--- src/rtl/md5_block_engine_if.sv ---
// Block-in / digest-out handshake bundle for the MD5 block engine.
interface md5_block_engine_if;
    logic         in_valid;
    logic         in_ready;
    logic         in_first;
    logic [511:0] data_in;
    logic         out_valid;
    logic         out_ready;
    logic [127:0] hash;

    // Upstream padder / downstream consumer side
    modport master (
        output in_valid, in_first, data_in, out_ready,
        input  in_ready, out_valid, hash
    );

    // Engine side
    modport slave (
        input  in_valid, in_first, data_in, out_ready,
        output in_ready, out_valid, hash
    );
endinterface

--- src/rtl/md5_block_engine.sv ---
// MD5 compression engine: one padded 512-bit block per transaction, STEPS_PER_CYCLE
// steps per clock, chaining value kept internally across blocks of a message.
module md5_block_engine #(
    parameter int unsigned STEPS_PER_CYCLE = 1,
    parameter int unsigned CNT_W           = 32
) (
    input  logic                 clk,
    input  logic                 reset,
    input  logic                 abort,
    md5_block_engine_if.slave    bus,
    output logic                 busy,
    output logic [CNT_W-1:0]     blk_count
);

    if (STEPS_PER_CYCLE != 1 && STEPS_PER_CYCLE != 2 && STEPS_PER_CYCLE != 4 &&
        STEPS_PER_CYCLE != 8 && STEPS_PER_CYCLE != 16) begin : g_bad_spc
        $error("md5_block_engine: STEPS_PER_CYCLE must be 1, 2, 4, 8 or 16");
    end

    // Working state is packed {a, b, c, d}
    localparam logic [127:0] Iv = {32'h67452301, 32'hefcdab89, 32'h98badcfe, 32'h10325476};

    localparam logic [5:0] StepInc  = 6'(STEPS_PER_CYCLE);
    localparam logic [5:0] LastStep = 6'(64 - STEPS_PER_CYCLE);

    localparam logic [31:0] KTable [64] = '{
        32'hd76aa478, 32'he8c7b756, 32'h242070db, 32'hc1bdceee,
        32'hf57c0faf, 32'h4787c62a, 32'ha8304613, 32'hfd469501,
        32'h698098d8, 32'h8b44f7af, 32'hffff5bb1, 32'h895cd7be,
        32'h6b901122, 32'hfd987193, 32'ha679438e, 32'h49b40821,
        32'hf61e2562, 32'hc040b340, 32'h265e5a51, 32'he9b6c7aa,
        32'hd62f105d, 32'h02441453, 32'hd8a1e681, 32'he7d3fbc8,
        32'h21e1cde6, 32'hc33707d6, 32'hf4d50d87, 32'h455a14ed,
        32'ha9e3e905, 32'hfcefa3f8, 32'h676f02d9, 32'h8d2a4c8a,
        32'hfffa3942, 32'h8771f681, 32'h6d9d6122, 32'hfde5380c,
        32'ha4beea44, 32'h4bdecfa9, 32'hf6bb4b60, 32'hbebfbc70,
        32'h289b7ec6, 32'heaa127fa, 32'hd4ef3085, 32'h04881d05,
        32'hd9d4d039, 32'he6db99e5, 32'h1fa27cf8, 32'hc4ac5665,
        32'hf4292244, 32'h432aff97, 32'hab9423a7, 32'hfc93a039,
        32'h655b59c3, 32'h8f0ccc92, 32'hffeff47d, 32'h85845dd1,
        32'h6fa87e4f, 32'hfe2ce6e0, 32'ha3014314, 32'h4e0811a1,
        32'hf7537e82, 32'hbd3af235, 32'h2ad7d2bb, 32'heb86d391
    };

    // Indexed by {round, step mod 4}
    localparam logic [4:0] ShiftTable [16] = '{
        5'd7, 5'd12, 5'd17, 5'd22,
        5'd5, 5'd9,  5'd14, 5'd20,
        5'd4, 5'd11, 5'd16, 5'd23,
        5'd6, 5'd10, 5'd15, 5'd21
    };

    typedef enum logic [1:0] {StIdle, StRun, StDone} state_e;

    function automatic logic [31:0] bswap32(input logic [31:0] x);
        return {x[7:0], x[15:8], x[23:16], x[31:24]};
    endfunction

    // One MD5 step on {a, b, c, d}; message words are little-endian within the block.
    function automatic logic [127:0] md5_step(input logic [127:0] st, input logic [5:0] i,
                                              input logic [511:0] blk);
        logic [31:0] a, b, c, d, f, t;
        logic [3:0]  g;
        logic [4:0]  s;
        logic [63:0] r;
        {a, b, c, d} = st;
        case (i[5:4])
            2'd0: begin f = (b & c) | (~b & d); g = i[3:0];                end
            2'd1: begin f = (d & b) | (~d & c); g = i[3:0] * 4'd5 + 4'd1;  end
            2'd2: begin f = b ^ c ^ d;          g = i[3:0] * 4'd3 + 4'd5;  end
            default: begin f = c ^ (b | ~d);    g = i[3:0] * 4'd7;         end
        endcase
        t = a + f + KTable[i] + bswap32(blk[9'd511 - {g, 5'd0} -: 32]);
        s = ShiftTable[{i[5:4], i[1:0]}];
        r = {t, t} << s;
        return {d, b + r[63:32], b, c};
    endfunction

    state_e             state_q, state_d;
    logic [127:0]       work_q, work_d;
    logic [127:0]       start_q, start_d;
    logic [127:0]       chain_q, chain_d;
    logic [511:0]       blk_q, blk_d;
    logic [5:0]         step_q, step_d;
    logic [127:0]       hash_q, hash_d;
    logic [CNT_W-1:0]   cnt_q, cnt_d;
    logic [127:0]       work_next;
    logic [127:0]       sum;

    // STEPS_PER_CYCLE chained steps on the working registers
    always_comb begin
        work_next = work_q;
        for (int unsigned k = 0; k < STEPS_PER_CYCLE; k++) begin
            work_next = md5_step(work_next, step_q + 6'(k), blk_q);
        end
        sum = {start_q[127:96] + work_next[127:96], start_q[95:64] + work_next[95:64],
               start_q[63:32]  + work_next[63:32],  start_q[31:0]  + work_next[31:0]};
    end

    // Next-state logic; abort overrides any handshake in the same cycle
    always_comb begin
        state_d = state_q;
        work_d  = work_q;
        start_d = start_q;
        chain_d = chain_q;
        blk_d   = blk_q;
        step_d  = step_q;
        hash_d  = hash_q;
        cnt_d   = cnt_q;
        case (state_q)
            StIdle: begin
                if (bus.in_valid) begin
                    blk_d   = bus.data_in;
                    work_d  = bus.in_first ? Iv : chain_q;
                    start_d = bus.in_first ? Iv : chain_q;
                    step_d  = '0;
                    if (bus.in_first) cnt_d = '0;
                    state_d = StRun;
                end
            end
            StRun: begin
                work_d = work_next;
                step_d = step_q + StepInc;
                if (step_q == LastStep) begin
                    chain_d = sum;
                    hash_d  = {bswap32(sum[127:96]), bswap32(sum[95:64]),
                               bswap32(sum[63:32]),  bswap32(sum[31:0])};
                    cnt_d   = cnt_q + CNT_W'(1);
                    state_d = StDone;
                end
            end
            StDone: begin
                if (bus.out_ready) state_d = StIdle;
            end
            default: state_d = StIdle;
        endcase
        if (abort) begin
            state_d = StIdle;
            chain_d = Iv;
            cnt_d   = '0;
        end
    end

    // State registers
    always_ff @(posedge clk or posedge reset) begin
        if (reset) begin
            state_q <= StIdle;
            work_q  <= '0;
            start_q <= '0;
            chain_q <= Iv;
            blk_q   <= '0;
            step_q  <= '0;
            hash_q  <= '0;
            cnt_q   <= '0;
        end else begin
            state_q <= state_d;
            work_q  <= work_d;
            start_q <= start_d;
            chain_q <= chain_d;
            blk_q   <= blk_d;
            step_q  <= step_d;
            hash_q  <= hash_d;
            cnt_q   <= cnt_d;
        end
    end

    assign bus.in_ready  = (state_q == StIdle);
    assign bus.out_valid = (state_q == StDone);
    assign bus.hash      = hash_q;
    assign busy          = (state_q != StIdle);
    assign blk_count     = cnt_q;

endmodule

--- src/flat_wrapper.sv ---
// flat-port wrapper written by rule: the top's interface ports become plain ports
module md5_block_engine_flat 
#(
    parameter int unsigned STEPS_PER_CYCLE = 1,
    parameter int unsigned CNT_W           = 32
)
  (clk, reset, abort, busy, blk_count, bus_in_valid, bus_in_first, bus_data_in, bus_out_ready, bus_in_ready, bus_out_valid, bus_hash);
  md5_block_engine_if bus_i ();
  input  logic clk;
  input  logic reset;
  input  logic abort;
  output logic busy;
  output logic [CNT_W-1:0] blk_count;
  input wire logic [$bits(bus_i.in_valid)-1:0] bus_in_valid;
  input wire logic [$bits(bus_i.in_first)-1:0] bus_in_first;
  input wire logic [$bits(bus_i.data_in)-1:0] bus_data_in;
  input wire logic [$bits(bus_i.out_ready)-1:0] bus_out_ready;
  output wire logic [$bits(bus_i.in_ready)-1:0] bus_in_ready;
  output wire logic [$bits(bus_i.out_valid)-1:0] bus_out_valid;
  output wire logic [$bits(bus_i.hash)-1:0] bus_hash;
  assign bus_i.in_valid = bus_in_valid;
  assign bus_i.in_first = bus_in_first;
  assign bus_i.data_in = bus_data_in;
  assign bus_i.out_ready = bus_out_ready;
  assign bus_in_ready = bus_i.in_ready;
  assign bus_out_valid = bus_i.out_valid;
  assign bus_hash = bus_i.hash;
  md5_block_engine #(.STEPS_PER_CYCLE(STEPS_PER_CYCLE), .CNT_W(CNT_W)) u_core (.clk(clk), .reset(reset), .abort(abort), .bus(bus_i), .busy(busy), .blk_count(blk_count));
endmodule
--- config.mk ---
export PLATFORM = asap7
export DESIGN_NAME = md5_block_engine_flat
export DESIGN_NICKNAME = d
export VERILOG_FILES = /design/src/rtl/md5_block_engine_if.sv /design/src/rtl/md5_block_engine.sv /design/src/flat_wrapper.sv
export SDC_FILE = /design/constraint.sdc
export NUM_CORES = 2
export LEC_CHECK = 0
export BUFFER_PORTS_ARGS = -buffer_cell BUFx4_ASAP7_75t_R
export CORE_ASPECT_RATIO = 0.7
export CORE_MARGIN = 1.2
export CORE_UTILIZATION = 60
export CORNER = WC
export CTS_CLUSTER_SIZE = 16
export DETAILED_ROUTE_END_ITERATION = 10
export PLACE_DENSITY_LB_ADDON = 0.12
export REMOVE_ABC_BUFFERS = 1
export SYNTH_ARGS = -nofsm -noshare
export SYNTH_HDL_FRONTEND = slang
export SYNTH_SLANG_ARGS = --single-unit
--- constraint.sdc ---
# times in ps, capacitances in fF
create_clock -name clk -period 7630 [get_ports clk]
set_input_delay 381.5 -clock clk [delete_from_list [all_inputs] [get_ports clk]]
set_output_delay 381.5 -clock clk [all_outputs]
set_load 5 [all_outputs]
Word-level counts from Yosys, hierarchy flattened
Memory sizes are Yosys's and may differ from the RTL's.
Cells that the tools add are included.
{"block": "classes", "addsub": 13, "mul": 3, "magnitude_cmp": 2, "n_eq_ne": 10, "shifts": 2, "mux": 24, "n_bitwise": 14, "n_reduce_logical": 13}
{"op": "128-bit two-way mux", "count": 5}
{"op": "543-bit by 10-bit indexed part select with 32-bit output", "count": 1}
{"op": "32-bit adder", "count": 8}
{"op": "128-bit case mux with 2 select lines", "count": 1}
{"op": "32-bit two-way mux", "count": 6}
{"op": "32-bit AND", "count": 4}
{"op": "32-bit bitwise OR", "count": 3}
{"op": "32-bit case mux with 3 select lines", "count": 1}
{"op": "32-bit bitwise XOR", "count": 3}
{"op": "32-bit inverter", "count": 2}
{"op": "32-bit case mux with 2 select lines", "count": 1}
{"op": "64-bit by 5-bit left shift with 64-bit output", "count": 1}
{"op": "32-bit by 1-bit adder with 32-bit output, second input constant", "count": 1}
{"op": "4-bit case mux with 3 select lines", "count": 1}
{"op": "6-bit case mux with 2 select lines", "count": 1}
{"op": "5-bit two-way mux", "count": 2}
{"op": "3-bit inequality test, second input constant", "count": 3}
{"op": "9-bit subtractor, first input constant", "count": 1}
{"op": "4-bit by 3-bit multiplier with 4-bit output, second input constant", "count": 2}
{"op": "2-bit two-way mux", "count": 4}
{"op": "2-bit AND reduction", "count": 4}
{"op": "2-bit nonzero test", "count": 4}
{"op": "7-bit >= comparator, second input constant", "count": 1}
{"op": "6-bit inverter with 7-bit output", "count": 1}
{"op": "17 further kinds", "count": 20}
{"block": "totals", "register_bits": 1064, "mem_bits_ro": 2128, "in_bits": 518, "out_inout_bits": 163, "word_cells": 91, "mem_count": 2}
{"name": "(name not given)", "words": 64, "width": 32, "read_ports": 1, "rd_ports_with_merged_regs": 0, "wr": 0, "line_no": "md5_block_engine.sv:73", "rtl": "t = a + f + KTable[i] + bswap32(blk[9'd511 - {g, 5'd0} -: 32]);"}
{"name": "(name not given)", "words": 16, "width": 5, "read_ports": 1, "rd_ports_with_merged_regs": 0, "wr": 0, "line_no": "md5_block_engine.sv:74", "rtl": "s = ShiftTable[{i[5:4], i[1:0]}];"}

Depth between registers and ports, before layout
{"block": "logic_depth", "word_depth": 13, "mapped_depth": 46, "ltp_nobuf": 41}

Least setup slack after synthesis
Ideal clock, no wire load.
{"block": "synth_path", "path_type": "reg-to-reg", "startpoint": "register u_core.step_q[1]", "endpoint": "register u_core.chain_q[91]", "setup_ps": 34.2, "arrival_ps": 2203.6, "required_ps": 7595.8, "path_slack_ps": 5392.2, "path_stages_with_launch": 46, "path_buffers": 9, "synth_period_minus_slack_ps": 2237.8, "path_cell_list": "DFFASRHQNx1 > BUFx4f > BUFx4f > BUFx3 > AND2x2 > BUFx2 > BUFx2 > BUFx2 > AO21x1 > AO21x1 > AOI21x1 > OA211x2 > BUFx2 > FAx1 > FAx1 > AND3x1 > INVx1 > FAx1 > [... 10 more ...] > AO21x1 > BUFx3 > FAx1 > FAx1 > INVx1 > FAx1 > INVx1 > AOI22x1 > OA31x2 > OA221x2 > OR5x1 > AO221x1 > OA211x2 > AOI21x1 > AO221x1 > BUFx6f > AND3x1 > OR4x1"}
{"block": "synth_between", "elab_chain_cells": 12}
{"element": "from (decl)", "line_no": "md5_block_engine.sv:84", "rtl": "logic [5:0] step_q, step_d;"}
{"element": "from (signal assigned)", "line_no": "md5_block_engine.sv:161", "rtl": "step_q <= step_d;"}
{"element": "4-bit by 2-bit multiplier with 4-bit output (tied with other cells)", "line_no": "md5_block_engine.sv:70", "rtl": "2'd2: begin f = b ^ c ^ d; g = i[3:0] * 4'd3 + 4'd5; end"}
{"element": "4-bit by 3-bit adder with 4-bit output (tied with other cells)", "line_no": "md5_block_engine.sv:70"}
{"element": "4-bit case mux with 3 select lines / 32-bit two-way mux (equally long branches)", "line_no": "md5_block_engine.sv:67, md5_block_engine.sv:73"}
{"element": "9-bit subtractor / 32-bit two-way mux (equally long branches)", "line_no": "md5_block_engine.sv:73"}
{"element": "543-bit by 10-bit indexed part select with 32-bit output / 32-bit adder (equally long branches)", "line_no": "md5_block_engine.sv:73"}
{"element": "32-bit adder", "line_no": "md5_block_engine.sv:73"}
{"element": "64-bit by 5-bit left shift with 64-bit output", "line_no": "md5_block_engine.sv:75", "rtl": "r = {t, t} << s;"}
{"element": "32-bit adder", "line_no": "md5_block_engine.sv:76", "rtl": "return {d, b + r[63:32], b, c};"}
{"element": "32-bit adder", "line_no": "md5_block_engine.sv:96", "rtl": "sum = {start_q[127:96] + work_next[127:96], start_q[95:64] + work_next[95:64],"}
{"element": "128-bit two-way mux", "line_no": "md5_block_engine.sv:124", "rtl": "if (step_q == LastStep) begin"}
{"element": "128-bit two-way mux", "line_no": "md5_block_engine.sv:110", "rtl": "case (state_q)"}
{"element": "128-bit two-way mux", "line_no": "md5_block_engine.sv:137", "rtl": "if (abort) begin"}
{"element": "to (signal assigned)", "line_no": "md5_block_engine.sv:150", "rtl": "chain_q <= Iv;"}
{"element": "to (signal assigned)", "line_no": "md5_block_engine.sv:159", "rtl": "chain_q <= chain_d;"}
{"element": "to (decl)", "line_no": "md5_block_engine.sv:82", "rtl": "logic [127:0] chain_q, chain_d;"}
Parallel ways exist; a longest one is shown, timed or not. The select of a mux whose other input is x is not followed.
A chain may end at the register's enable or synchronous reset.

Final worst setup path
{"block": "layout_path", "startpoint": "register u_core.step_q[2]", "endpoint": "register u_core.chain_q[91]"}
Same word-level chain as after synthesis.

==> impl_metrics.py <==
metrics = {
    "route": {
        "route.m3.wl_mm": 14.2,
        "route.m4.wl_mm": 5.32,
        "drc_errors": 0,
        "wl_m2_mm": 9.65,
        "routed_via_density": 8.82,
        "wl_per_cell_um": 3.11,
        "routed_wirelength_mm": 30.3,
        "drt_iter0_drc": 2772,
        "ant_nets": 0,
        "num_vias": 85900,
        "drtPass1Iterations": 6,
    },
    "floorplanning": {
        "die_h_um": 38.3,
        "rows": 132,
        "start_util_pct": 60.5,
        "die_w_um": 53.7,
        "dieArea_um2": 2050,
        "core-area_um2": 1820,
        "ios": 681,
    },
    "synthesis": {
        "synth.largest_area_cell": "DFFASRHQNx1",
        "synth_commonest_cells": "DFFASRHQNx1, OA21x2, NAND2x1",
        "syn_area_per_cell_um2": 0.137,
        "synth.distinct_cells": 51,
        "synth_top_area_share_pct": 36.6,
        "synth_area_um2": 1100,
        "ys_seq_area_share_pct": 36.6,
        "synth_area_leaders": "DFFASRHQNx1, OA21x2, NAND2x1, AND2x2, AO21x1",
        "synth_ff_type": "DFFASRHQNx1",
        "yosysMostFrequentCell": "DFFASRHQNx1",
        "synthCells": 8068,
        "async_reset_ff_share_pct": 100,
        "synth_warnings": 1,
        "ys_ff_latch": 1064,
    },
    "timing": {
        "drv_slew": 0,
        "rsz0062_at_grt": "false",
        "fin_ws_ps": 4953,
        "setup_viol": 0,
        "relSlewSlack_pct": 8.85,
        "final.period_utilization_pct": 35.1,
        "max_freq_ghz": 0.374,
        "finalCriticalPeriod_ps": 2677,
        "finalClockSkew_ps": 17.0,
        "hold_viol": 0,
        "worstMarginPinSlew_ps": 292,
    },
    "setup_path": {
        "cp_slowest_stage_delay_ps": 156,
        "critPathArrivalTime_ps": 2795,
        "reg2reg_from": "u_core.step_q[2]",
        "cpMaxStageDelayCell": "FAx1",
        "crit_start": "u_core.step_q[2]",
        "critical_path_class": "reg -> reg",
        "crit_top_cell": "FAx1",
        "cp_max_fo": 47,
        "r2r_slack_ps": 4953,
        "startpoint_type": "flop",
        "rr_endpoint": "u_core.chain_q[91]",
        "required_ps": 7748,
        "cp-end-kind": "flop",
        "reg2reg_depth": 40,
    },
    "final_layout": {
        "syn_to_final_growth_pct": 11.2,
        "fin_nets": 9928,
        "seq_area_um2": 403,
        "num-fill-cells": 9567,
        "drive_above_1_share_pct": 37.3,
        "multi_input_area_um2": 629,
        "diodes": 0,
    },
    "cts": {
        "cts_setup_buffers": 0,
        "cts_root_buf": "BUFx16f",
        "path_clk_slew_ps": 19,
        "cts-hold-fix-buffers": 0,
        "cts_htree_levels": 3,
        "clockBufferDepth": 3,
        "cts.sinks": 1064,
        "cts-buffers-inserted": 76,
        "cts_tree": "built",
        "insertion_delay_ps": 138,
        "cts.repair.resized": 0,
    },
    "grt": {
        "track_usage_pct": 17.1,
        "grt_pass1_vias": 74200,
        "grt_pass1_wl_mm": 44.6,
        "grt-ovfl-total": 0,
        "grt_max_degree": 97,
    },
    "placement": {
        "dp.final_hpwl_mm": 22.2,
        "place.port_buffers": 680,
        "post-place-ws_ps": 5026,
        "place_congestion": 0.650,
    },
    "min_path": {
        "hold_end": "u_core.bus.hash[3]",
        "hold_path_class": "reg -> reg",
        "whs_path_depth": 1,
        "hold_start": "u_core.bus.hash[3]",
    },
    "flow_run": {
        "cap_viol_max_count": 0,
    },
    "outcome": {
        "run_status": "complete, no violations",
    },
}
[worst max path at each step]
stage                            to  slack [ps]
3_5_place_dp    u_core.bus.hash[70]        5026
5_1_grt          u_core.chain_q[91]        4882
4_1_cts         u_core.bus.hash[70]        5006
3_3_place_gp    u_core.bus.hash[70]        5051
2_1_floorplan  u_core.blk_count[31]        -403
6_report         u_core.chain_q[91]        4953
[final cells by class]
| class | instances | area share, % |
|---|---|---|
| Clock buffer | 78 | 2.65 |
| Clock inverter | 6 | 0.108 |
| Inverter | 450 | 1.62 |
| Multi-Input combinational cell | 5865 | 51.3 |
| Sequential cell | 1064 | 32.9 |
| Tap cell | 398 | 0.946 |
| Tie cell | 1064 | 3.79 |
| Timing Repair Buffer | 814 | 6.72 |
[worst max-delay path: cells and delay by family (launching register included)]
family                   cells  cell delay, ps
buffers and inverters        5             246
adder cells (fa/ha/maj)      7             594
XOR/XNOR                     1             115
flip-flops                   1             154
AND/OR/NAND/NOR             11             649
AO/OA/AOI/OAI               16             857
[stage by stage]
stage	TNS, ps	cells	cell area [um2]	hold slack [ps]	utilization [%]
final	0	9739	1230	83.1	67.2
after global routing	0	9739	1230	83.9	67.2
after CTS	0	9739	1230	83.0	67.2
after detailed placement	0	9655	1190	82.8	65.4
after global placement	0	9655	1190	81.2	65.4
after floorplan	-3871	8443	1100	79.0	-
[routing by layer]
metal  up-vias  track usage, %  share of wire, %
M4         951            7.16                18
M6           0           0.146              0.25
M5          60            3.91               3.7
M3        8210            32.7                47
M7           -               0                 0
M1       29200               -                 -
M2       47500            40.6                32
[cells by family (layout without fill, tap and decap cells)]
| family | count (synthesis) | in the layout | synth area share (%) |
|---|---|---|---|
| AOI/OAI and AO/OA | 2641 | 2641 | 27.2 |
| and+or+nand+nor | 2640 | 2640 | 21.4 |
| buffers and inverters | 1138 | 1348 | 6.40 |
| DFF | 1064 | 1064 | 36.6 |
| xor gates and xnor gates | 359 | 359 | 5.24 |
| adders and majority gates | 225 | 225 | 3.17 |
| other | 1 | 1064 | 0.00396 |
[registers in the layout, indices dropped and copies added, names as in the netlist]
| name | cells |
|---|---|
| u_core.blk_count | 32 |
| u_core.blk_q | 512 |
| u_core.bus.hash | 128 |
| u_core.chain_q | 128 |
| u_core.start_q | 128 |
| u_core.state_q | 2 |
| u_core.step_q | 6 |
| u_core.work_q | 128 |
[cell usage in the layout, fill, tap and decap left out, types with 29 or more instances in the layout]
master       synthesis  final
DFFASRHQNx1       1064   1064
TIEHIx1              1   1064
OA21x2             775    775
NAND2x1            760    759
BUFx4                0    678
AND2x2             649    649
AO21x1             641    641
OR3x1              549    549
INVx1              445    439
OA211x2            363    363
XNOR2x2            255    255
AND3x1             242    242
AOI21x1            232    232
OAI21x1            217    217
OR2x2              155    155
MAJx2              150    150
NOR2x1             121    121
XOR2x2              90     90
AOI211x1            80     80
AO221x1             75     75
FAx1                75     75
BUFx24               0     67
OR4x1               52     52
BUFx5                0     52
BUFx2              672     46
AO32x1              44     44
AND4x1              42     42
OA31x2              32     32
BUFx3                8     31
AOI221x1            29     29
Power is left out: the tool's default activity adds up to more than one toggle a clock period on the data nets, which glitch-free logic cannot reach.
